This design was run with modified .lib files in place of the original ASAP7 PDK's. Gate delays, capacitances and power were changed (see the excerpt below), so these are not the results of the original ASAP7. The PDK's .lef, .gds and wire RC files are unchanged.

--- src/rtl/lfo_multi.sv ---
// lfo_multi: multi-channel low-frequency oscillator for the modulation section.
//
// CHANNELS phase accumulators share one arithmetic datapath. Each accepted
// sample_en starts a frame that visits one channel per clock, updates its
// phase and output register, and finishes with a one-clock d_valid pulse.
//
// Ports:
//   clk          system clock, all logic on its rising edge
//   reset_n      synchronous active-low reset
//   sample_en    audio-rate strobe, starts a frame when idle
//   wave_type    3 bits per channel: square/triangle/saw/sine/random S&H
//   frequency_in FREQ_W bits per channel, phase increment per frame
//   pulse_width  OUT_W bits per channel, square threshold
//   retrig       per-channel phase reset request, latched until its slot
//   d_out        OUT_W bits per channel, registered waveform value
//   wrap         per-channel one-clock accumulator overflow pulse
//   d_valid      one-clock pulse after a complete frame
//   busy         high while a frame is in progress
module lfo_multi #(
  parameter int CHANNELS = 2,
  parameter int OUT_W    = 10,
  parameter int FREQ_W   = 10,
  parameter int PHASE_W  = 24
) (
  input  logic                         clk,
  input  logic                         reset_n,
  input  logic                         sample_en,
  input  logic [3*CHANNELS-1:0]        wave_type,
  input  logic [FREQ_W*CHANNELS-1:0]   frequency_in,
  input  logic [OUT_W*CHANNELS-1:0]    pulse_width,
  input  logic [CHANNELS-1:0]          retrig,
  output logic [OUT_W*CHANNELS-1:0]    d_out,
  output logic [CHANNELS-1:0]          wrap,
  output logic                         d_valid,
  output logic                         busy
);

  localparam int CW = (CHANNELS > 1) ? $clog2(CHANNELS) : 1;
  localparam int SW = 4 * OUT_W + 2;  // holds t*t*(3N-2t) without overflow
  localparam logic [SW-1:0] THREE_N = SW'(3) << OUT_W;
  localparam logic [CW-1:0] LAST_CH = CW'(CHANNELS - 1);

  typedef enum logic [1:0] {
    IDLE   = 2'd0,
    UPDATE = 2'd1,
    DONE   = 2'd2
  } state_t;

  state_t              state_reg, state_next;
  logic [CW-1:0]       ch_reg, ch_next;
  logic [15:0]         lfsr_reg;
  logic                d_valid_reg;
  logic [PHASE_W-1:0]  phase_reg [CHANNELS];
  logic [OUT_W-1:0]    dout_reg  [CHANNELS];
  logic [CHANNELS-1:0] pend_reg;
  logic [CHANNELS-1:0] wrap_reg;

  logic start;
  logic slot_active;
  assign start       = (state_reg == IDLE) && sample_en;
  assign slot_active = (state_reg == UPDATE);

  // Shared datapath: select the channel whose slot this is.
  logic [FREQ_W-1:0]  sel_freq;
  logic [OUT_W-1:0]   sel_pw;
  logic [2:0]         sel_wave;
  logic [PHASE_W-1:0] sel_phase;
  logic [OUT_W-1:0]   sel_dout;
  logic               sel_eff;

  assign sel_freq  = frequency_in[ch_reg*FREQ_W +: FREQ_W];
  assign sel_pw    = pulse_width[ch_reg*OUT_W +: OUT_W];
  assign sel_wave  = wave_type[ch_reg*3 +: 3];
  assign sel_phase = phase_reg[ch_reg];
  assign sel_dout  = dout_reg[ch_reg];
  assign sel_eff   = pend_reg[ch_reg] | retrig[ch_reg];

  logic [PHASE_W:0]   sum;
  logic [PHASE_W-1:0] new_phase;
  logic               carry;
  logic [OUT_W-1:0]   tap;

  assign sum       = {1'b0, sel_phase} + {{(PHASE_W+1-FREQ_W){1'b0}}, sel_freq};
  assign new_phase = sel_eff ? '0 : sum[PHASE_W-1:0];
  assign carry     = ~sel_eff & sum[PHASE_W];
  assign tap       = new_phase[PHASE_W-1 -: OUT_W];

  // Triangle: doubled tap, mirrored in the upper half (M - x == ~x).
  logic [OUT_W-1:0] tap2;
  logic [OUT_W-1:0] tri_val;
  assign tap2    = {tap[OUT_W-2:0], 1'b0};
  assign tri_val = tap[OUT_W-1] ? ~tap2 : tap2;

  // Sine: smoothstep of the triangle, t^2 (3N - 2t) / N^2.
  logic [SW-1:0]    t_ext, prod, prod_sh;
  logic [OUT_W-1:0] sine_val;
  assign t_ext    = SW'(tri_val);
  assign prod     = t_ext * t_ext * (THREE_N - (t_ext << 1));
  assign prod_sh  = prod >> (2 * OUT_W);
  assign sine_val = (|prod_sh[SW-1:OUT_W]) ? '1 : prod_sh[OUT_W-1:0];

  logic [OUT_W-1:0] wave_val;
  always_comb begin
    wave_val = '0;
    case (sel_wave)
      3'b000:  wave_val = (tap < sel_pw) ? '1 : '0;
      3'b001:  wave_val = tri_val;
      3'b010:  wave_val = tap;
      3'b011:  wave_val = sine_val;
      3'b100:  wave_val = (carry | sel_eff) ? lfsr_reg[15 -: OUT_W] : sel_dout;
      default: wave_val = '0;
    endcase
  end

  // Frame sequencer.
  always_comb begin
    state_next = state_reg;
    ch_next    = ch_reg;
    case (state_reg)
      IDLE: begin
        if (sample_en) begin
          state_next = UPDATE;
          ch_next    = '0;
        end
      end
      UPDATE: begin
        if (ch_reg == LAST_CH) begin
          state_next = DONE;
        end else begin
          ch_next = CW'(ch_reg + 1'b1);
        end
      end
      DONE:    state_next = IDLE;
      default: state_next = IDLE;
    endcase
  end

  logic lfsr_fb;
  assign lfsr_fb = lfsr_reg[15] ^ lfsr_reg[13] ^ lfsr_reg[12] ^ lfsr_reg[10];

  always_ff @(posedge clk) begin
    if (!reset_n) begin
      state_reg   <= IDLE;
      ch_reg      <= '0;
      lfsr_reg    <= 16'hACE1;
      d_valid_reg <= 1'b0;
    end else begin
      state_reg   <= state_next;
      ch_reg      <= ch_next;
      d_valid_reg <= (state_reg == DONE);
      if (start) begin
        lfsr_reg <= {lfsr_reg[14:0], lfsr_fb};
      end
    end
  end

  // Per-channel state: written only in its own slot; a retrig outside the
  // slot is held in pend until the slot consumes it.
  for (genvar gi = 0; gi < CHANNELS; gi++) begin : g_ch
    always_ff @(posedge clk) begin
      if (!reset_n) begin
        phase_reg[gi] <= '0;
        dout_reg[gi]  <= '0;
        pend_reg[gi]  <= 1'b0;
        wrap_reg[gi]  <= 1'b0;
      end else begin
        wrap_reg[gi] <= 1'b0;
        if (slot_active && (ch_reg == CW'(gi))) begin
          phase_reg[gi] <= new_phase;
          dout_reg[gi]  <= wave_val;
          pend_reg[gi]  <= 1'b0;
          wrap_reg[gi]  <= carry;
        end else if (retrig[gi]) begin
          pend_reg[gi] <= 1'b1;
        end
      end
    end

    assign d_out[gi*OUT_W +: OUT_W] = dout_reg[gi];
    assign wrap[gi]                 = wrap_reg[gi];
  end

  assign d_valid = d_valid_reg;
  assign busy    = (state_reg != IDLE);

endmodule

--- config.mk ---
export PLATFORM = asap7
export DESIGN_NAME = lfo_multi
export DESIGN_NICKNAME = d
export VERILOG_FILES = /design/src/rtl/lfo_multi.sv
export SDC_FILE = /design/constraint.sdc
export NUM_CORES = 1
export LEC_CHECK = 0
export BC_NLDM_LIB_FILES = /design/modified/asap7sc7p5t_AO_RVT_FF_nldm_211120.lib /design/modified/asap7sc7p5t_INVBUF_RVT_FF_nldm_220122.lib /design/modified/asap7sc7p5t_OA_RVT_FF_nldm_211120.lib /design/modified/asap7sc7p5t_SIMPLE_RVT_FF_nldm_211120.lib /design/modified/asap7sc7p5t_SEQ_RVT_FF_nldm_220123.lib
export BUFFER_PORTS_ARGS = -buffer_cell BUFx4_ASAP7_75t_R
export CAP_MARGIN = 15
export CORE_MARGIN = 1.5
export CORE_UTILIZATION = 30
export CORNER = BC
export DETAILED_ROUTE_END_ITERATION = 8
export PLACE_DENSITY = 0.51
export SKIP_CTS_REPAIR_TIMING = 1
export SYNTH_ARGS = -nofsm -noshare
export SYNTH_HDL_FRONTEND = slang
export SYNTH_SLANG_ARGS = --single-unit
export TNS_END_PERCENT = 30
--- constraint.sdc ---
# times in ps, capacitances in fF
create_clock -name clk -period 4150 [get_ports clk]
set_clock_uncertainty 15 [all_clocks]
set_input_delay 830 -clock clk [delete_from_list [all_inputs] [get_ports clk]]
set_output_delay 830 -clock clk [all_outputs]
set_load 0.5 [all_outputs]
--- asap7_excerpts/config.mk ---
# Some lines of asap7/config.mk
# A value set with ?= is a default, which the design's own settings replace.
export DONT_USE_CELLS          = *x1p*_ASAP7* *xp*_ASAP7*
export DONT_USE_CELLS          += SDF* ICG*
export PLACE_DENSITY ?= 0.60
export MIN_ROUTING_LAYER       ?= M2
export MIN_CLK_ROUTING_LAYER   ?= M4
export MAX_ROUTING_LAYER       ?= M7
--- asap7_excerpts/tech.lef ---
# Some lines of asap7/lef/asap7_tech_1x_201209.lef
LAYER M2
  TYPE ROUTING ;
  DIRECTION HORIZONTAL ;
  WIDTH 0.018 ;
  PITCH 0.045 0.036 ;
END M2
LAYER M3
  TYPE ROUTING ;
  DIRECTION VERTICAL ;
  PITCH 0.036 ;
  WIDTH 0.018 ;
END M3
LAYER M4
  TYPE ROUTING ;
  DIRECTION HORIZONTAL ;
  PITCH 0.048 ;
  WIDTH 0.024 ;
END M4
LAYER M5
  TYPE ROUTING ;
  DIRECTION VERTICAL ;
  PITCH 0.048 ;
  WIDTH 0.024 ;
END M5
LAYER M6
  TYPE ROUTING ;
  DIRECTION HORIZONTAL ;
  PITCH 0.064 ;
  WIDTH 0.032 ;
END M6
LAYER M7
  TYPE ROUTING ;
  DIRECTION VERTICAL ;
  PITCH 0.064 ;
  WIDTH 0.032 ;
  TYPE ROUTING ;
  DIRECTION VERTICAL ;
END M7
# Some lines of asap7/lef/asap7sc7p5t_28_R_1x_220121a.lef
SITE asap7sc7p5t
  CLASS CORE ;
  SIZE 0.054 BY 0.270 ;
END asap7sc7p5t
--- asap7_excerpts/setRC.tcl ---
# Some lines of asap7/setRC.tcl
# Resistance in kohm and capacitance in fF, per um of wire. Final timing uses extracted values instead.
set_layer_rc -layer M2 -resistance 4.62311E-02 -capacitance 1.84542E-01
set_layer_rc -layer M3 -resistance 3.63251E-02 -capacitance 1.53955E-01
set_layer_rc -layer M4 -resistance 2.03083E-02 -capacitance 1.89434E-01
set_layer_rc -layer M5 -resistance 1.93005E-02 -capacitance 1.71593E-01
set_layer_rc -layer M6 -resistance 1.18619E-02 -capacitance 1.76146E-01
set_layer_rc -layer M7 -resistance 1.25311E-02 -capacitance 1.47030E-01
set_wire_rc -signal -resistance 3.23151E-02 -capacitance 1.73323E-01
set_wire_rc -clock -resistance 5.13971E-02 -capacitance 1.44549E-01
--- asap7_excerpts/modified/cells.lib ---
/* modified .lib: these are not the original PDK's values */
/* Excerpt of the modified library that the flow read. Cells: for some kinds of gate, the type with
   the most total area after synthesis of run 1. It also covers part of the worst setup path after
   synthesis of run 1. Delay tables are given for some arcs of that path, cut to the rows and
   columns near its slews and loads. Of an arc's conditions, only those that set its delay on the
   path are kept. The other tables are samples, cut to their first index points. Units and nominal
   conditions, the same in each file, are given once. Everything else is left out. */
/* /design/modified/asap7sc7p5t_AO_RVT_FF_nldm_211120.lib (modified) */
library (asap7sc7p5t_AO_RVT_FF_nldm_211120) {
  delay_model : table_lookup;
  capacitive_load_unit (1,ff);
  leakage_power_unit : "1pW";
  time_unit : "1ps";
  voltage_unit : "1V";
  input_threshold_pct_fall : 50;
  input_threshold_pct_rise : 50;
  nom_voltage : 0.77;
  output_threshold_pct_fall : 50;
  output_threshold_pct_rise : 50;
  slew_lower_threshold_pct_fall : 10;
  slew_lower_threshold_pct_rise : 10;
  slew_upper_threshold_pct_fall : 90;
  slew_upper_threshold_pct_rise : 90;
  lu_table_template (delay_template_7x7_x1) {
    variable_1 : input_net_transition;
    variable_2 : total_output_net_capacitance;
  }
  cell (AO21x1_ASAP7_75t_R) {
    area : 0.08748;
    leakage_power () {
      value : 126.303;
    }
    pin (Y) {
      direction : output;
      function : "(A1 * A2) + (B)";
    }
    pin (A1) {
      direction : input;
      capacitance : 0.595208;
    }
    pin (A2) {
      direction : input;
      capacitance : 0.608806;
    }
    pin (B) {
      direction : input;
      capacitance : 0.609084;
    }
  }
  cell (AO22x2_ASAP7_75t_R) {
    area : 0.1458;
    pin (Y) {
      direction : output;
      function : "(A1 * A2) + (B1 * B2)";
      timing () {
        related_pin : "A1";
        timing_sense : positive_unate;
        timing_type : combinational;
        when : "(A2 * !B1 * B2)";
        cell_rise (delay_template_7x7_x1) {
          index_1 ("40, 80, 160");
          index_2 ("2.88, 5.76, 11.52");
          values ( \
            "45.5128, 53.7771, 68.4938", \
            "53.366, 61.8329, 76.6435", \
            "63.5882, 72.3357, 87.4259" \
          );
        }
      }
    }
    pin (A1) {
      direction : input;
      capacitance : 0.549796;
    }
    pin (A2) {
      direction : input;
      capacitance : 0.597545;
    }
    pin (B1) {
      direction : input;
      capacitance : 0.585006;
    }
    pin (B2) {
      direction : input;
      capacitance : 0.622815;
    }
  }
}
/* /design/modified/asap7sc7p5t_INVBUF_RVT_FF_nldm_220122.lib (modified) */
library (asap7sc7p5t_INVBUF_RVT_FF_nldm_211120) {
  lu_table_template (delay_template_7x7_x1) {
    variable_1 : input_net_transition;
    variable_2 : total_output_net_capacitance;
  }
  cell (BUFx2_ASAP7_75t_R) {
    area : 0.0729;
    leakage_power () {
      value : 132.207;
    }
    pin (Y) {
      direction : output;
      function : "A";
    }
    pin (A) {
      direction : input;
      capacitance : 0.796318;
    }
  }
  cell (BUFx6f_ASAP7_75t_R) {
    area : 0.1458;
    pin (Y) {
      direction : output;
      function : "A";
      timing () {
        related_pin : "A";
        timing_sense : positive_unate;
        timing_type : combinational;
        cell_fall (delay_template_7x7_x1) {
          index_1 ("80, 160");
          index_2 ("5.76, 11.52");
          values ( \
            "34.1413, 37.7403", \
            "44.6307, 48.5079" \
          );
        }
      }
    }
    pin (A) {
      direction : input;
      capacitance : 1.83976;
    }
  }
  cell (INVx1_ASAP7_75t_R) {
    area : 0.04374;
    leakage_power () {
      value : 37.8348;
    }
    pin (Y) {
      direction : output;
      function : "!A";
      timing () {
        related_pin : "A";
        timing_sense : negative_unate;
        timing_type : combinational;
        cell_rise (delay_template_7x7_x1) {
          index_1 ("5, 10, 20");
          index_2 ("0.72, 1.44");
          values ( \
            "6.74396, 9.30826", \
            "8.66312, 11.4919", \
            "11.3791, 15.1365" \
          );
        }
      }
    }
    pin (A) {
      direction : input;
      capacitance : 0.977714;
    }
  }
}
/* /design/modified/asap7sc7p5t_OA_RVT_FF_nldm_211120.lib (modified) */
library (asap7sc7p5t_OA_RVT_FF_nldm_211120) {
  lu_table_template (delay_template_7x7_x1) {
    variable_1 : input_net_transition;
    variable_2 : total_output_net_capacitance;
  }
  cell (OA22x2_ASAP7_75t_R) {
    area : 0.1458;
    pin (Y) {
      direction : output;
      function : "(A1 * B1) + (A1 * B2) + (A2 * B1) + (A2 * B2)";
      timing () {
        related_pin : "B2";
        timing_sense : positive_unate;
        timing_type : combinational;
        when : "(A1 * A2 * !B1)";
        cell_fall (delay_template_7x7_x1) {
          index_1 ("5, 10, 20");
          index_2 ("1.44, 2.88");
          values ( \
            "28.2527, 32.0133", \
            "30.3441, 34.1145", \
            "35.1108, 38.8593" \
          );
        }
      }
    }
    pin (A1) {
      direction : input;
      capacitance : 0.714652;
    }
    pin (A2) {
      direction : input;
      capacitance : 0.760021;
    }
    pin (B1) {
      direction : input;
      capacitance : 0.658948;
    }
    pin (B2) {
      direction : input;
      capacitance : 0.723301;
    }
  }
  cell (OAI22x1_ASAP7_75t_R) {
    area : 0.1458;
    leakage_power () {
      value : 170.511;
    }
    pin (Y) {
      direction : output;
      function : "(!A1 * !A2) + (!B1 * !B2)";
    }
    pin (A1) {
      direction : input;
      capacitance : 1.40124;
    }
    pin (A2) {
      direction : input;
      capacitance : 1.56217;
    }
    pin (B1) {
      direction : input;
      capacitance : 1.29214;
    }
    pin (B2) {
      direction : input;
      capacitance : 1.46163;
    }
  }
}
/* /design/modified/asap7sc7p5t_SIMPLE_RVT_FF_nldm_211120.lib (modified) */
library (asap7sc7p5t_SIMPLE_RVT_FF_nldm_250407) {
  lu_table_template (delay_template_7x7) {
    variable_1 : input_net_transition;
    variable_2 : total_output_net_capacitance;
  }
  power_lut_template (power_template_7x7) {
    variable_1 : input_transition_time;
    variable_2 : total_output_net_capacitance;
  }
  cell (AND2x2_ASAP7_75t_R) {
    area : 0.08748;
    cell_leakage_power : 104.184;
    leakage_power () {
      value : 104.184;
    }
    pin (Y) {
      direction : output;
      function : "(A * B)";
      timing () {
        related_pin : "A";
        timing_sense : positive_unate;
        timing_type : combinational;
        cell_fall (delay_template_7x7) {
          index_1 ("10, 20");
          index_2 ("1.44, 2.88");
          values ( \
            "23.0857, 26.2445", \
            "27.742, 30.9023" \
          );
        }
      }
    }
    pin (A) {
      direction : input;
      capacitance : 0.559872;
    }
    pin (B) {
      direction : input;
      capacitance : 0.571241;
    }
  }
  cell (FAx1_ASAP7_75t_R) {
    area : 0.20412;
    cell_leakage_power : 238.505;
    leakage_power () {
      value : 238.505;
    }
    pin (CON) {
      direction : output;
      function : "(!A * !B) + (!A * !CI) + (!B * !CI)";
      internal_power () {
        related_pin : "CI";
        rise_power (power_template_7x7) {
          index_1 ("5, 10");
          index_2 ("0.72, 1.44, 2.88");
          values ( \
            "0.394657, 0.397375, 0.399377", \
            "0.388849, 0.393112, 0.396793" \
          );
        }
      }
    }
    pin (SN) {
      direction : output;
      function : "(A * B * !CI) + (A * !B * CI) + (!A * B * CI) + (!A * !B * !CI)";
    }
    pin (A) {
      direction : input;
      capacitance : 2.20674;
    }
    pin (B) {
      direction : input;
      capacitance : 2.42134;
    }
    pin (CI) {
      direction : input;
      capacitance : 1.78339;
    }
  }
  cell (MAJx2_ASAP7_75t_R) {
    area : 0.13122;
    pin (Y) {
      direction : output;
      function : "(A * B) + (A * C) + (B * C)";
      timing () {
        related_pin : "A";
        timing_sense : positive_unate;
        timing_type : combinational;
        when : "(B * !C)";
        cell_fall (delay_template_7x7) {
          index_1 ("40, 80");
          index_2 ("1.44, 2.88");
          values ( \
            "43.7691, 47.7925", \
            "54.8482, 59.0234" \
          );
        }
      }
    }
    pin (A) {
      direction : input;
      capacitance : 0.712896;
    }
    pin (B) {
      direction : input;
      capacitance : 1.35076;
    }
    pin (C) {
      direction : input;
      capacitance : 1.16322;
    }
  }
  cell (NAND2x1_ASAP7_75t_R) {
    area : 0.08748;
    cell_leakage_power : 86.1669;
    leakage_power () {
      value : 86.1669;
    }
    pin (Y) {
      direction : output;
      function : "(!A) + (!B)";
      timing () {
        related_pin : "A";
        timing_sense : negative_unate;
        timing_type : combinational;
        cell_fall (delay_template_7x7) {
          index_1 ("20, 40");
          index_2 ("0.72, 1.44");
          values ( \
            "14.4232, 18.0537", \
            "16.9046, 21.5296" \
          );
        }
      }
    }
    pin (A) {
      direction : input;
      capacitance : 1.24083;
    }
    pin (B) {
      direction : input;
      capacitance : 1.24263;
    }
  }
  cell (NOR2x1_ASAP7_75t_R) {
    area : 0.08748;
    cell_leakage_power : 65.1395;
    leakage_power () {
      value : 65.1395;
    }
    pin (Y) {
      direction : output;
      function : "(!A * !B)";
    }
    pin (A) {
      direction : input;
      capacitance : 1.45985;
    }
    pin (B) {
      direction : input;
      capacitance : 1.47961;
    }
  }
  cell (NOR2x2_ASAP7_75t_R) {
    area : 0.1458;
    pin (Y) {
      direction : output;
      function : "(!A * !B)";
      timing () {
        related_pin : "A";
        timing_sense : negative_unate;
        timing_type : combinational;
        cell_fall (delay_template_7x7) {
          index_1 ("40, 80");
          index_2 ("2.88, 5.76, 11.52");
          values ( \
            "22.3553, 29.0302, 39.8875", \
            "29.0628, 37.8461, 52.0843" \
          );
        }
      }
    }
    pin (A) {
      direction : input;
      capacitance : 2.82514;
    }
    pin (B) {
      direction : input;
      capacitance : 2.98362;
    }
  }
  cell (OR3x1_ASAP7_75t_R) {
    area : 0.08748;
    cell_leakage_power : 163.087;
    leakage_power () {
      value : 163.087;
    }
    pin (Y) {
      direction : output;
      function : "(A) + (B) + (C)";
      timing () {
        related_pin : "A";
        timing_sense : positive_unate;
        timing_type : combinational;
        cell_rise (delay_template_7x7) {
          index_1 ("5, 10");
          index_2 ("0.72, 1.44, 2.88");
          values ( \
            "13.2808, 16.0479, 21.2345", \
            "15.1516, 17.9223, 23.1189" \
          );
        }
      }
    }
    pin (A) {
      direction : input;
      capacitance : 0.777897;
    }
    pin (B) {
      direction : input;
      capacitance : 0.729693;
    }
    pin (C) {
      direction : input;
      capacitance : 0.769059;
    }
  }
  cell (XNOR2x1_ASAP7_75t_R) {
    area : 0.17496;
    pin (Y) {
      direction : output;
      function : "(A * B) + (!A * !B)";
      timing () {
        related_pin : "A";
        timing_sense : positive_unate;
        timing_type : combinational;
        when : "B";
        cell_fall (delay_template_7x7) {
          index_1 ("10, 20");
          index_2 ("0.72, 1.44");
          values ( \
            "18.1625, 20.1235", \
            "21.3362, 23.3963" \
          );
        }
      }
    }
    pin (A) {
      direction : input;
      capacitance : 2.01746;
    }
    pin (B) {
      direction : input;
      capacitance : 2.03909;
    }
  }
  cell (XNOR2x2_ASAP7_75t_R) {
    area : 0.16038;
    cell_leakage_power : 219.198;
    leakage_power () {
      value : 219.198;
    }
    pin (Y) {
      direction : output;
      function : "(A * B) + (!A * !B)";
      internal_power () {
        related_pin : "B";
        rise_power (power_template_7x7) {
          index_1 ("5, 10, 20");
          index_2 ("1.44, 2.88, 5.76");
          values ( \
            "0.922507, 0.937066, 0.949421", \
            "0.913694, 0.927382, 0.940493", \
            "0.908352, 0.922313, 0.935546" \
          );
        }
      }
    }
    pin (A) {
      direction : input;
      capacitance : 1.29869;
    }
    pin (B) {
      direction : input;
      capacitance : 1.21721;
    }
  }
}
/* /design/modified/asap7sc7p5t_SEQ_RVT_FF_nldm_220123.lib (modified) */
library (asap7sc7p5t_SEQ_RVT_FF_nldm_220123) {
  lu_table_template (delay_template_7x7) {
    variable_1 : input_net_transition;
    variable_2 : total_output_net_capacitance;
  }
  power_lut_template (passive_power_template_7x1) {
    variable_1 : input_transition_time;
  }
  cell (DFFHQNx1_ASAP7_75t_R) {
    area : 0.2916;
    leakage_power () {
      value : 179.331;
    }
    pin (QN) {
      direction : output;
      function : "IQN";
      timing () {
        related_pin : "CLK";
        timing_sense : non_unate;
        timing_type : rising_edge;
        cell_rise (delay_template_7x7) {
          index_1 ("5, 10, 20");
          index_2 ("0.72, 1.44, 2.88");
          values ( \
            "47.2569, 51.9207, 59.5461", \
            "49.4589, 54.067, 61.7011", \
            "53.0484, 57.715, 65.339" \
          );
        }
      }
    }
    pin (CLK) {
      direction : input;
      capacitance : 0.626412;
      internal_power () {
        when : "(!D * !QN)";
        fall_power (passive_power_template_7x1) {
          index_1 ("5, 10, 20");
          values ( \
            "0.489058, 0.485111, 0.481597" \
          );
        }
      }
    }
    pin (D) {
      direction : input;
      capacitance : 0.74562;
    }
    ff (IQN,IQNN) {
      clocked_on : "CLK";
      next_state : "!D";
    }
  }
}
The following results are with the modified .lib, not the original.
-- Use of the excerpt's cells after synthesis of run 1
- cells by type (cell type ; count ; area of all instances (sq um)):
    FAx1 ; 144 ; 29.393
    DFFHQNx1 ; 93 ; 27.119
    XNOR2x2 ; 126 ; 20.208
    AND2x2 ; 171 ; 14.959
    NAND2x1 ; 154 ; 13.472
    INVx1 ; 261 ; 11.416
    AO21x1 ; 114 ; 9.973
    MAJx2 ; 62 ; 8.136
    NOR2x1 ; 72 ; 6.299
    BUFx2 ; 81 ; 5.905
    OAI22x1 ; 34 ; 4.957
    OR3x1 ; 52 ; 4.549
    OA22x2 ; 7 ; 1.021
    AO22x2 ; 4 ; 0.583
    XNOR2x1 ; 3 ; 0.525
    BUFx6f ; 3 ; 0.437
    NOR2x2 ; 1 ; 0.146
    other types (29) ; 384 ; 46.641
    all cells ; 1766 ; 205.738

-- Cell delays on the worst setup path before layout of run 1
OpenSTA, ideal clock, no wires.
- path type: input -> register
- input arrival: 830.0 ps
- arc by arc (cell type ; pins ; edges ; input transition (ps) ; fanout ; load (fF) ; arc delay (ps)):
    AND2x2 ; B->Y ; rise->rise ; 0.0 ; 1 ; 0.60 ; 16.3
    AO21x1 ; B->Y ; rise->rise ; 10.2 ; 4 ; 2.93 ; 32.6
    AND2x2 ; B->Y ; rise->rise ; 37.8 ; 1 ; 1.78 ; 31.4
    FAx1 ; CI->CON ; rise->fall ; 14.3 ; 2 ; 2.01 ; 29.5
    MAJx2 ; A->Y ; fall->fall ; 49.2 ; 1 ; 1.16 ; 45.5
    MAJx2 ; C->Y ; fall->fall ; 14.5 ; 3 ; 3.45 ; 39.0
    OAI21x1 ; A1->Y ; fall->rise ; 22.4 ; 5 ; 4.11 ; 32.7
    AO22x2 ; A1->Y ; rise->rise ; 47.3 ; 5 ; 3.57 ; 48.9
    AOI211x1 ; A1->Y ; rise->fall ; 28.7 ; 4 ; 4.56 ; 57.0
    BUFx6f ; A->Y ; fall->fall ; 96.0 ; 10 ; 10.29 ; 39.1
    AOI21x1 ; B->Y ; fall->rise ; 17.6 ; 5 ; 6.15 ; 46.1
    NOR2x2 ; A->Y ; rise->fall ; 75.3 ; 4 ; 6.12 ; 37.7
    [36 not listed] ; n/a ; n/a ; n/a ; n/a ; n/a ; n/a
    MAJx2 ; C->Y ; fall->fall ; 18.8 ; 1 ; 1.16 ; 34.6
    MAJx2 ; C->Y ; fall->fall ; 15.8 ; 2 ; 1.71 ; 35.0
    AND2x2 ; A->Y ; fall->fall ; 17.2 ; 2 ; 2.46 ; 28.7
    MAJx2 ; C->Y ; fall->fall ; 13.7 ; 1 ; 1.16 ; 32.7
    MAJx2 ; C->Y ; fall->fall ; 16.4 ; 1 ; 1.43 ; 34.5
    OAI21x1 ; A1->Y ; fall->rise ; 17.9 ; 2 ; 2.46 ; 24.2
    NAND2x1 ; A->Y ; rise->fall ; 35.6 ; 1 ; 0.72 ; 16.3
    OA22x2 ; B2->Y ; fall->fall ; 19.1 ; 1 ; 1.16 ; 33.9
    MAJx2 ; C->Y ; fall->fall ; 12.1 ; 1 ; 1.35 ; 32.6
    MAJx2 ; B->Y ; fall->fall ; 13.3 ; 1 ; 2.02 ; 36.9
    XNOR2x1 ; A->Y ; fall->fall ; 17.5 ; 2 ; 1.20 ; 21.9
    AO21x2 ; A1->Y ; fall->fall ; 14.5 ; 1 ; 0.74 ; 34.6
- data arrival time: 3027.0 ps
- required time: 4118.9 ps
- slack: 1091.8 ps

The following results are with the modified .lib, not the original.
==> impl_summary.txt, run 1 <==
----------------------------------------------------
[Floorplanning]
  Top-level I/O count ... 75
  Area inside the core boundary ... about 680 um2
  Row count ... 96
  Starting density of the core ... 0.304
  Y dimension of the die ... between 20 and 30 um
  Area of the die ... 852 um2
  Die extent in x ... between 20 and 30 um

[Route]
  Count of vias placed by the detailed router ... between 15,000 and 20,000
  Mean number of vias per cell ... 7.47
  Mean routed wirelength per cell ... around 2.6 um
  Wire length on M3 ... 2550 um
  Number of nets still failing antenna checks after routing ... 0
  DRC violation count after routing ... 0
  First-pass iteration count of the detailed router ... 4
  Initial detailed-routing violation count ... 277
  Routed Wire Length ... 5180 um
  Wire length on M4 ... 364 um
  Wire length on M2 ... roughly 2200 um

[Yosys]
  Adder-Cell Fraction of Synth Area ... 0.182
  Synthesized-area fraction occupied by ao, oa, aoi and oai cells ... 0.205
  Asr flop ratio synth ... 0
  Number of synthesized register bits ... 93
  Dominant combinational cell family by area after synthesis ... simple AND/OR/NAND/NOR gates
  Post-Syn Instances ... between 1,500 and 2,000
  Sequential cell area fraction in the yosys report ... 0.132
  Dominant cells by area after synthesis ... FAx1_ASAP7_75t_R, DFFHQNx1_ASAP7_75t_R, XNOR2x2_ASAP7_75t_R
  Library cells used by synthesis ... 46
  Mapped cell area ... 206 um2
  Top_reg_cell synth ... DFFHQNx1_ASAP7_75t_R
  Synthesized-area fraction occupied by and/or/nand/nor cells ... 0.254
  Yosys warnings ... 1
  Xor/xnor share of the synthesized area ... 0.137
  Syn avg cell area ... 0.116 um2
  Net count of the mapped netlist ... 1,961
  Share of the synthesized area in the top cell type ... 0.143
  Leading area contributor after synthesis ... FAx1_ASAP7_75t_R

[STA]
  Number of hold violations in the final report ... 0
  Setup Total Neg Slack ... 0 ps
  Fraction of the cycle the final worst path needs ... 0.785
  Worst-case headroom to the max-slew limit ... 0.358
  Final count of negative-setup-slack endpoints ... 0
  Setup repair after global routing missed its margin ... no
  Shortest clock period the worst path allows after layout ... 3256 ps
  Max Freq ... 0.307 GHz
  Tightest Pin Transition ... 206 ps
  Pins Over Slew Limit ... 0

[Clock tree]
  Later-pin clock latency in the skew report ... between 50 and 60 ps
  TritonCTS clock tree ... done
  H-tree level count ... 3
  CTS sink cnt ... slightly above 90
  Clock Tree Buf Depth ... 2
  Clk pin slew, worst setup/hold paths ... 18 ps
  Inserted Clock Buffers ... 9
  Buffer type at the clock tree root ... BUFx8_ASAP7_75t_R

[Global route]
  Largest net degree at the start of global routing ... approximately 40
  Total global routing track utilization ... 0.0726
  Via count of the first global-routing pass ... between 10,000 and 15,000
  Wire length of the first global-routing pass ... between 7000 and 8000 um
  Total gr overflow ... 0

[Power and ir drop]
  Worst-case vdd ir drop ... roughly 250 uV
  Pwr/cell area ... 633 mW/mm2
  Post-layout total power ... 137 uW
  Leakage power summed over all cells ... approximately 0.23 uW

[Setup path]
  Capturing point of the worst reg2reg path ... dout_reg[1][8]
  Capturing element of the worst setup path ... dout_reg[1][8]
  Type of element launching the critical path ... primary input
  Category of the critical setup timing path ... primary input to flip-flop
  Worst Reg2Reg Path Length in Cells ... 52
  Data arrival, critical path ... 3294 ps
  Buffers plus inverters on the worst setup path ... 7
  Critical Path Fanout Max ... 24
  Critical Path Start ... frequency_in[0]
  Stage delay of the slowest cell on the critical path ... 138 ps
  Register-to-register path setup slack ... 1441 ps
  Critical path capture point type ... flip-flop
  Required time of the worst setup path ... 4188 ps
  Crit path depth ... 51
  Critical-path top delay cell ... FAx1_ASAP7_75t_R
  Cell class contributing the biggest share of worst-path delay ... adder cells

[Cells and area]
  Most common cell after layout, fill and taps aside ... INVx1_ASAP7_75t_R
  Filler cell count in the final layout ... around 3,300
  Fin nets ... 1,972
  Flip-flop count of the largest register after layout ... 48
  Layout overhead on the synthesized area ... 5.51%
  Ant diodes ... 0
  Share of post-route cells with drive strength above 1 ... 0.367
  Combined area of the multi-input logic cells ... ~160 um2
  Commonest cells after routing, fill and taps aside ... INVx1_ASAP7_75t_R, AND2x2_ASAP7_75t_R, NAND2x1_ASAP7_75t_R, FAx1_ASAP7_75t_R, XNOR2x2_ASAP7_75t_R
  Sequential Area ... 27.1 um2

[Flow run]
  Maximum capacitance violations ... 0

[Placed design]
  Placed wire-length estimate ... 4080 um
  Final weighted congestion in routability-driven placement ... 0.572
  Count of input and output buffers ... 74

[Min path]
  Class of the worst hold path ... flip-flop to flip-flop

[Run status]
  Status ... completed

----------------------------------------------------
-- metrics by stage --
step / instances / hold slack (ps) / instance area [um2] / worst slack (ps) / utilization
after floorplan: 1766 / 36.4 / 206 / 1092 / -
after detailed placement: 2007 / 38.1 / 215 / 826 / 0.317
after global routing: 2023 / 40.0 / 217 / 806 / 0.320
after global placement: 2007 / 37.9 / 215 / 832 / 0.317
final: 2023 / 38.6 / 217 / 894 / 0.320
after CTS: 2023 / 38.5 / 217 / 894 / 0.320
-- power breakdown --
part | leakage (uW) | internal [uW] | total, uW | switching (uW)
sequential | 0.0179 | 24.3 | 26.2 | 1.82
combinational | 0.212 | 27.3 | 86.2 | 58.7
clock | 0.00268 | 9.74 | 24.9 | 15.2
total | 0.233 | 61.4 | 137 | 75.7
-- synthesized netlist by cell type, drive strengths merged (6+ instances only) --
library cell and count:
OAI22 34, INV 264, NAND3 7, MAJ 62, AO221 12, OA22 7, OA211 26, NOR2 73
BUF 87, XNOR2 129, OA21 45, AO22 22, AND2 171, AOI211 12, OR2 44, NOR3 6
OR4 16, XOR2 47, AO32 31, AOI22 14, AOI21 17, DFFHQN 93, NAND2 155, FA 144
OR3 52, AND4 12, AO21 116, OAI21 13, AND3 40
-- logic make-up after synthesis --
logic type / count (synthesis)
simple gates: 579
compound gates: 361
buf+inv: 351
fa+ha+maj: 206
xor+xnor: 176
flops: 93
-- layer usage --
| layer | part of all wire | vias to the layer above | track usage |
|---|---|---|---|
| M7 | 0 | - | 0 |
| M6 | 0 | 0 | 0 |
| M5 | 0.019 | 0 | 0.0121 |
| M4 | 0.070 | 83 | 0.0140 |
| M3 | 0.49 | 757 | 0.148 |
| M2 | 0.42 | 8775 | 0.177 |
| M1 | - | 5496 | - |
-- how the worst min path moves through the flow --
stage          cells past startpoint        startpoint          endpoint  slack [ps]
3_3_place_gp                       1  phase_reg[1][19]  phase_reg[1][19]          38
3_5_place_dp                       1  phase_reg[0][22]  phase_reg[0][22]          38
5_1_grt                            1  phase_reg[0][23]  phase_reg[0][23]          40
6_report                           1  phase_reg[1][19]  phase_reg[1][19]          39
2_1_floorplan                      1  phase_reg[1][19]  phase_reg[1][19]          36
4_1_cts                            1  phase_reg[1][19]  phase_reg[1][19]          39
-- cell type report --
| type | count | share of cell area |
|---|---|---|
| inverters | 264 | 0.0534 |
| well taps | 241 | 0.0324 |
| repair buffers | 87 | 0.0400 |
| multi-input cells | 1322 | 0.739 |
| clock inverters | 5 | 0.00175 |
| flip-flops and latches | 93 | 0.125 |
| clock buffers | 11 | 0.00840 |
-- worst register-to-register path, delay by kind of cell (launching register included) --
kind | cells | stage delay, ps
simple gates | 9 | 408
fa+ha+maj | 18 | 1136
compound gates | 12 | 534
buf+inv | 9 | 336
flops | 1 | 113
xor+xnor | 4 | 165
No activity file was read; power rests on OpenSTA's default activity.
==> inputs of run 2 (changes only) <==
--- a/config.mk
+++ b/config.mk
@@ -12,7 +12,7 @@
 export CORE_UTILIZATION = 30
 export CORNER = BC
 export DETAILED_ROUTE_END_ITERATION = 8
-export PLACE_DENSITY = 0.51
+export PLACE_DENSITY = 0.53
 export SKIP_CTS_REPAIR_TIMING = 1
 export SYNTH_ARGS = -nofsm -noshare
 export SYNTH_HDL_FRONTEND = slang
==> constraint.sdc (replaced) <==
# times in ps, capacitances in fF
create_clock -name clk -period 2780 [get_ports clk]
set_clock_uncertainty 15 [all_clocks]
set_input_delay 556 -clock clk [delete_from_list [all_inputs] [get_ports clk]]
set_output_delay 556 -clock clk [all_outputs]
set_load 0.5 [all_outputs]
The following results are with the modified .lib, not the original.
==> run 2 against run 1 <==
Worst setup slack worse by 830 ps. Critical path depth is 3 higher. Combinational power is 52% higher. Clock-buffer cell count stayed put. Cell count is 1.6% higher. Wire length is 2.5% lower.
==> impl_summary.txt, run 2 (synthesis results as in run 1) <==
----------------------------------------------------
[Cells and area]
  Ant diodes ... 0 (unchanged)
  Flip-flop count of the largest register after layout ... 48 (unchanged)
  Filler cell count in the final layout ... 3,312 (+1.1%)
  Share of post-route cells with drive strength above 1 ... 0.379 (+0.0121)
  Fin nets ... 2,005 (+1.7%)
  Commonest cells after routing, fill and taps aside ... INVx1_ASAP7_75t_R, AND2x2_ASAP7_75t_R, NAND2x1_ASAP7_75t_R, FAx1_ASAP7_75t_R, XNOR2x2_ASAP7_75t_R
  Layout overhead on the synthesized area ... 6.95%
  Count of placed standard cells in the final layout, fillers left out ... 2,056 (+1.6%)
  Most common cell after layout, fill and taps aside ... INVx1_ASAP7_75t_R

[Clock tree]
  TritonCTS clock tree ... done
  Buffer type at the clock tree root ... BUFx8_ASAP7_75t_R
  Later-pin clock latency in the skew report ... 57 ps (about the same)
  H-tree level count ... 3 (unchanged)
  Inserted Clock Buffers ... 9 (unchanged)
  Clock Tree Buf Depth ... 2 (unchanged)
  CTS sink cnt ... 93 (unchanged)
  Clk pin slew, worst setup/hold paths ... 19 ps (about the same)

[Setup path]
  Type of element launching the critical path ... primary input
  Stage delay of the slowest cell on the critical path ... 106 ps (-33 ps)
  Worst Reg2Reg Path Length in Cells ... 53 (+1.9%)
  Critical Path Fanout Max ... 11 (-54%)
  Category of the critical setup timing path ... primary input to flip-flop
  Data arrival, critical path ... 2734 ps (-560 ps)
  Capturing point of the worst reg2reg path ... dout_reg[0][8]
  Required time of the worst setup path ... 2803 ps (-1385 ps)
  Register-to-register path setup slack ... 363 ps (-1078 ps)
  Critical path capture point type ... flip-flop
  Critical-path top delay cell ... FAx1_ASAP7_75t_R

[Global route]
  Largest net degree at the start of global routing ... 49 (+20%)
  Total global routing track utilization ... 0.0701 (-0.00249)
  Via count of the first global-routing pass ... 13,900 (-1.0%)
  Total gr overflow ... 0 (unchanged)
  Wire length of the first global-routing pass ... 7730 um (-2.7%)

[STA]
  Pins Over Slew Limit ... 0 (unchanged)
  Worst hold slack ... 38.6 ps (-0.0760 ps)
  Fraction of the cycle the final worst path needs ... 0.975
  Shortest clock period the worst path allows after layout ... 2711 ps
  Max Freq ... 0.369 GHz
  Tightest Pin Transition ... 253 ps (+47.1 ps)
  Final count of negative-setup-slack endpoints ... 0 (unchanged)
  Number of hold violations in the final report ... 0 (unchanged)
  Worst-case headroom to the max-slew limit ... 0.210 (-0.147)

[Flow run]
  Maximum capacitance violations ... 0 (unchanged)

[Floorplanning]
  Top-level I/O count ... 75 (unchanged)
  Die extent in x ... 29.2 um (unchanged)
  Row count ... 96 (unchanged)
  Area inside the core boundary ... 677 um2 (unchanged)
  Starting density of the core ... 0.304 (unchanged)
  Area of the die ... 852 um2 (unchanged)
  Y dimension of the die ... 29.2 um (unchanged)

[Min path]
  Hold path endpoint ... phase_reg[0][2]
  HP Start ... phase_reg[0][2]
  Class of the worst hold path ... flip-flop to flip-flop
  Hold depth ... 1 (unchanged)

[Placed design]
  Count of input and output buffers ... 74 (unchanged)
  Placed cells ... 2,028 (+1.0%)
  Final weighted congestion in routability-driven placement ... 0.568 (-0.73%)
  Placed wire-length estimate ... 4090 um (+0.13%)

[Run status]
  Status ... completed

[Power and ir drop]
  Worst-case vdd ir drop ... 367 uV (+49%)
  Leakage power summed over all cells ... 0.239 uW (+2.5%)
  Pwr/cell area ... 942 mW/mm2 (+49%)

[Route]
  Initial detailed-routing violation count ... 418 (+51%)
  Mean routed wirelength per cell ... 2.46 um (-4.0%)
  Number of nets still failing antenna checks after routing ... 0 (unchanged)
  First-pass iteration count of the detailed router ... 4 (unchanged)
  Count of vias placed by the detailed router ... 15,000 (-0.63%)
  Mean number of vias per cell ... 7.30 (-2.2%)
  DRC violation count after routing ... 0 (unchanged)
  Routed Wire Length ... 5050 um (-2.5%)

----------------------------------------------------
-- run 2: worst max path at each step --
| stage | startpoint | end | cells past startpoint |
|---|---|---|---|
| finish | frequency_in[0] | dout_reg[0][8] | 54 |
| global route | frequency_in[0] | dout_reg[0][8] | 54 |
| CTS | frequency_in[0] | dout_reg[0][8] | 52 |
| detailed placement | frequency_in[0] | dout_reg[1][8] | 52 |
| global placement | frequency_in[0] | dout_reg[1][8] | 53 |
| floorplan | frequency_in[0] | dout_reg[1][8] | 54 |
-- run 2: per-layer routing --
metal,up-vias,wire [um],track usage
M1,5561,-,-
M2,8690,1980,0.162
M3,721,2600,0.150
M4,44,413,0.0184
M5,0,51,0.00795
M6,0,0,0
M7,-,0,0
-- run 2: layout make-up --
type	count	area (um2)	area share
Clock buffer	11	1.82	0.00828
Clock inverter	5	0.394	0.00179
Inverter	264	11.6	0.0527
Multi-Input combinational cell	1322	160	0.729
Sequential cell	93	27.1	0.123
Tap cell	241	7.03	0.0319
Timing Repair Buffer	120	11.6	0.0526
-- run 2: worst max-delay path, delay by kind of cell --
kind / cells / cell delay (ps)
fa+ha+maj: 20 / 1084
buf+inv: 8 / 214
simple gates: 9 / 266
xor+xnor: 7 / 252
compound gates: 10 / 348
-- run 2: report_power, final --
group          internal [uW]  leakage [uW]  switching [uW]  total (uW)
registers               36.3        0.0179            2.56        38.9
logic                   43.0         0.218            88.0         131
clock network           14.6       0.00270            22.6        37.2
-- run 2: stage by stage --
stage / setup WS, ps / TNS, ps / instance area, um2 / power, uW / util
after floorplan: 9.14 / 0 / 206 / 153 / -
after global placement: -19.0 / -39.2 / 217 / 169 / 0.320
after detailed placement: -46.9 / -178 / 217 / 170 / 0.320
after CTS: 21.2 / 0 / 219 / 207 / 0.323
after global routing: -1.16 / -1.16 / 220 / 215 / 0.325
final: 68.7 / 0 / 220 / 207 / 0.325
==> inputs of run 3 (changes only) <==
--- a/config.mk
+++ b/config.mk
@@ -8,10 +8,11 @@
 export BC_NLDM_LIB_FILES = /design/modified/asap7sc7p5t_AO_RVT_FF_nldm_211120.lib /design/modified/asap7sc7p5t_INVBUF_RVT_FF_nldm_220122.lib /design/modified/asap7sc7p5t_OA_RVT_FF_nldm_211120.lib /design/modified/asap7sc7p5t_SIMPLE_RVT_FF_nldm_211120.lib /design/modified/asap7sc7p5t_SEQ_RVT_FF_nldm_220123.lib
 export BUFFER_PORTS_ARGS = -buffer_cell BUFx4_ASAP7_75t_R
 export CAP_MARGIN = 15
-export CORE_MARGIN = 1.5
+export CORE_MARGIN = 0.5
 export CORE_UTILIZATION = 30
 export CORNER = BC
 export DETAILED_ROUTE_END_ITERATION = 8
+export GPL_TIMING_DRIVEN = 0
 export PLACE_DENSITY = 0.53
 export SKIP_CTS_REPAIR_TIMING = 1
 export SYNTH_ARGS = -nofsm -noshare
The following results are with the modified .lib, not the original.
==> run 3 against run 2 <==
Wire length grew 4.2%. Total power grew 5.4%. Fmax shrank 0.39%. Utilization grew 1.3 points. Flip-flop and latch count is the same. Register-to-register slack gained 65 ps. Global-route usage grew 1.5 points. Clock power grew 5%. Largest cell class unchanged. Die area shrank 13%. Cell area grew 4.1%. Highest routed layer unchanged.
==> impl_summary.txt, run 3 (synthesis results as in run 1) <==
----------------------------------------------------
[Run status]
  Status ... completed

[Min path]
  HP Start ... phase_reg[0][2]
  Hold depth ... 1 (unchanged)
  Class of the worst hold path ... flip-flop to flip-flop

[Cells and area]
  Post-layout utilization of the core ... 0.338 (+0.0134)
  Share of post-route cells with drive strength above 1 ... 0.416 (+0.0370)
  Flip-flop count of the largest register after layout ... 48 (unchanged)
  Fin nets ... 2,108 (+5.1%)
  Most common cell after layout, fill and taps aside ... INVx1_ASAP7_75t_R
  Count of placed standard cells in the final layout, fillers left out ... 2,159 (+5.0%)
  Layout overhead on the synthesized area ... 11.4%
  Ant diodes ... 0 (unchanged)
  Commonest cells after routing, fill and taps aside ... INVx1_ASAP7_75t_R, AND2x2_ASAP7_75t_R, NAND2x1_ASAP7_75t_R, FAx1_ASAP7_75t_R, XNOR2x2_ASAP7_75t_R

[Setup path]
  Worst Reg2Reg Path Length in Cells ... 54 (+1.9%)
  Cell class contributing the biggest share of worst-path delay ... adder cells
  Critical Path Start ... frequency_in[0]
  FF-to-FF Start ... ch_reg
  Critical Path Fanout Max ... 10 (-1)
  Required time of the worst setup path ... 2807 ps (+4 ps)
  Buffers plus inverters on the worst setup path ... 10 (+2)
  Crit path depth ... 55 (+1.9%)
  Stage delay of the slowest cell on the critical path ... 104 ps (-2 ps)
  Category of the critical setup timing path ... primary input to flip-flop
  Data arrival, critical path ... 2749 ps (+14 ps)
  Type of element launching the critical path ... primary input
  Critical path capture point type ... flip-flop
  Crit path top cell by count ... FAx1_ASAP7_75t_R
  Critical-path top delay cell ... FAx1_ASAP7_75t_R

[Global route]
  Total global routing track utilization ... 0.0850 (+0.0149)
  Largest net degree at the start of global routing ... 19 (-61%)
  Via count of the first global-routing pass ... 14,100 (+1.9%)
  Total gr overflow ... 0 (unchanged)
  Wire length of the first global-routing pass ... 7900 um (+2.2%)

[Route]
  DRC violation count after routing ... 0 (unchanged)
  First-pass iteration count of the detailed router ... 4 (unchanged)
  Mean number of vias per cell ... 7.21 (-1.2%)
  Number of nets still failing antenna checks after routing ... 0 (unchanged)
  Routed Wire Length ... 5260 um (+4.2%)
  Count of vias placed by the detailed router ... 15,600 (+3.7%)
  Initial detailed-routing violation count ... 314 (-25%)
  Mean routed wirelength per cell ... 2.44 um (-0.77%)

[STA]
  Tightest Pin Transition ... 179 ps (-73.4 ps)
  Shortest clock period the worst path allows after layout ... 2722 ps (+10.6 ps)
  Number of hold violations in the final report ... 0 (unchanged)
  Setup Total Neg Slack ... 0 ps (unchanged)
  Worst-case headroom to the max-slew limit ... 0.440 (+0.229)
  Pins Over Slew Limit ... 0 (unchanged)
  Max Freq ... 0.367 GHz (-0.39%)
  Final count of negative-setup-slack endpoints ... 0 (unchanged)
  Fraction of the cycle the final worst path needs ... 0.979 (+0.00381)

[Floorplanning]
  Y dimension of the die ... 27.2 um (-6.9%)
  Row count ... 96 (unchanged)
  Starting density of the core ... 0.304 (unchanged)
  Die extent in x ... 27.2 um (-6.9%)
  Area inside the core boundary ... 677 um2 (unchanged)
  Area of the die ... 739 um2 (-13%)
  Top-level I/O count ... 75 (unchanged)

[Placed design]
  Final weighted congestion in routability-driven placement ... 0.593 (+4.4%)
  Placed cells ... 2,081 (+2.6%)
  Placed wire-length estimate ... 4300 um (+5.2%)
  Count of input and output buffers ... 74 (unchanged)

[Clock tree]
  CTS sink cnt ... 93 (unchanged)
  H-tree level count ... 3 (unchanged)
  Later-pin clock latency in the skew report ... 57 ps (about the same)
  Clk pin slew, worst setup/hold paths ... 20 ps (about the same)
  Inserted Clock Buffers ... 9 (unchanged)
  TritonCTS clock tree ... done
  Clock Tree Buf Depth ... 2 (unchanged)
  Buffer type at the clock tree root ... BUFx8_ASAP7_75t_R

[Power and ir drop]
  Worst-case vdd ir drop ... 328 uV (-11%)
  Clock share of power ... 0.178 (about the same)
  Switching power as a share of total power ... 0.551 (+0.00475)
  Seq pwr share ... 0.178 (-0.010)
  Comb pwr share ... 0.645 (+0.012)
  Psw ... 120 uW (+6.4%)
  Pwr/cell area ... 954 mW/mm2 (+1.3%)
  Leakage power summed over all cells ... 0.253 uW (+6.2%)
  Cell Int Power ... 98.0 uW (+4.3%)

[Flow run]
  Maximum capacitance violations ... 0 (unchanged)

----------------------------------------------------
-- run 3: worst paths after layout --
check / end / slack, ps
hold reg to reg: phase_reg[0][2] / 39
setup reg to reg: dout_reg[1][8] / 428
hold / removal: phase_reg[0][2] / 39
setup / recovery: dout_reg[1][8] / 58
-- run 3: power groups by stage --
stage               Sequential [uW]  Combinational (uW)  Clock (uW)
finish                         38.8                 141        38.9
global route                   39.0                 147        40.8
CTS                            38.9                 134        39.2
detailed placement             40.2                 134           0
global placement               40.2                 133           0
floorplan                      39.8                 113           0
-- run 3: metal layers --
metal  up-vias  track usage  routed length [um]
M3         735        0.185                2770
M2        9019        0.201                2090
M5           0       0.0102                  57
M4          53       0.0140                 348
M7           -            0                   0
M6           0            0                   0
M1        5768            -                   -
-- run 3: worst reg2reg max path: cells and delay by family, from the launching register on --
family	cells	stage delay [ps]
fa+ha+maj	17	988
compound gates	12	424
buf+inv	11	356
simple gates	10	326
xor+xnor	4	145
flops	1	88
-- run 3: layout make-up --
type                    instances  area (um2)
clock buffers                   9        1.57
clock inverters                 7       0.889
multi-input cells            1322         161
inverters                     264        11.6
flip-flops and latches         93        27.1
plain buffers                  87        6.91
repair buffers                136        13.0
fillers                      3358         448
well taps                     241        7.03
-- run 3: per-stage QoR --
stage / hold slack, ps / power, uW / area, um2 / setup slack, ps
CTS: 39.0 / 212 / 223 / -186
floorplan: 36.4 / 153 / 206 / 9.14
global route: 39.5 / 227 / 229 / -6.89
global placement: 38.0 / 173 / 220 / -238
finish: 38.7 / 219 / 229 / 58.1
detailed placement: 38.2 / 174 / 220 / -254
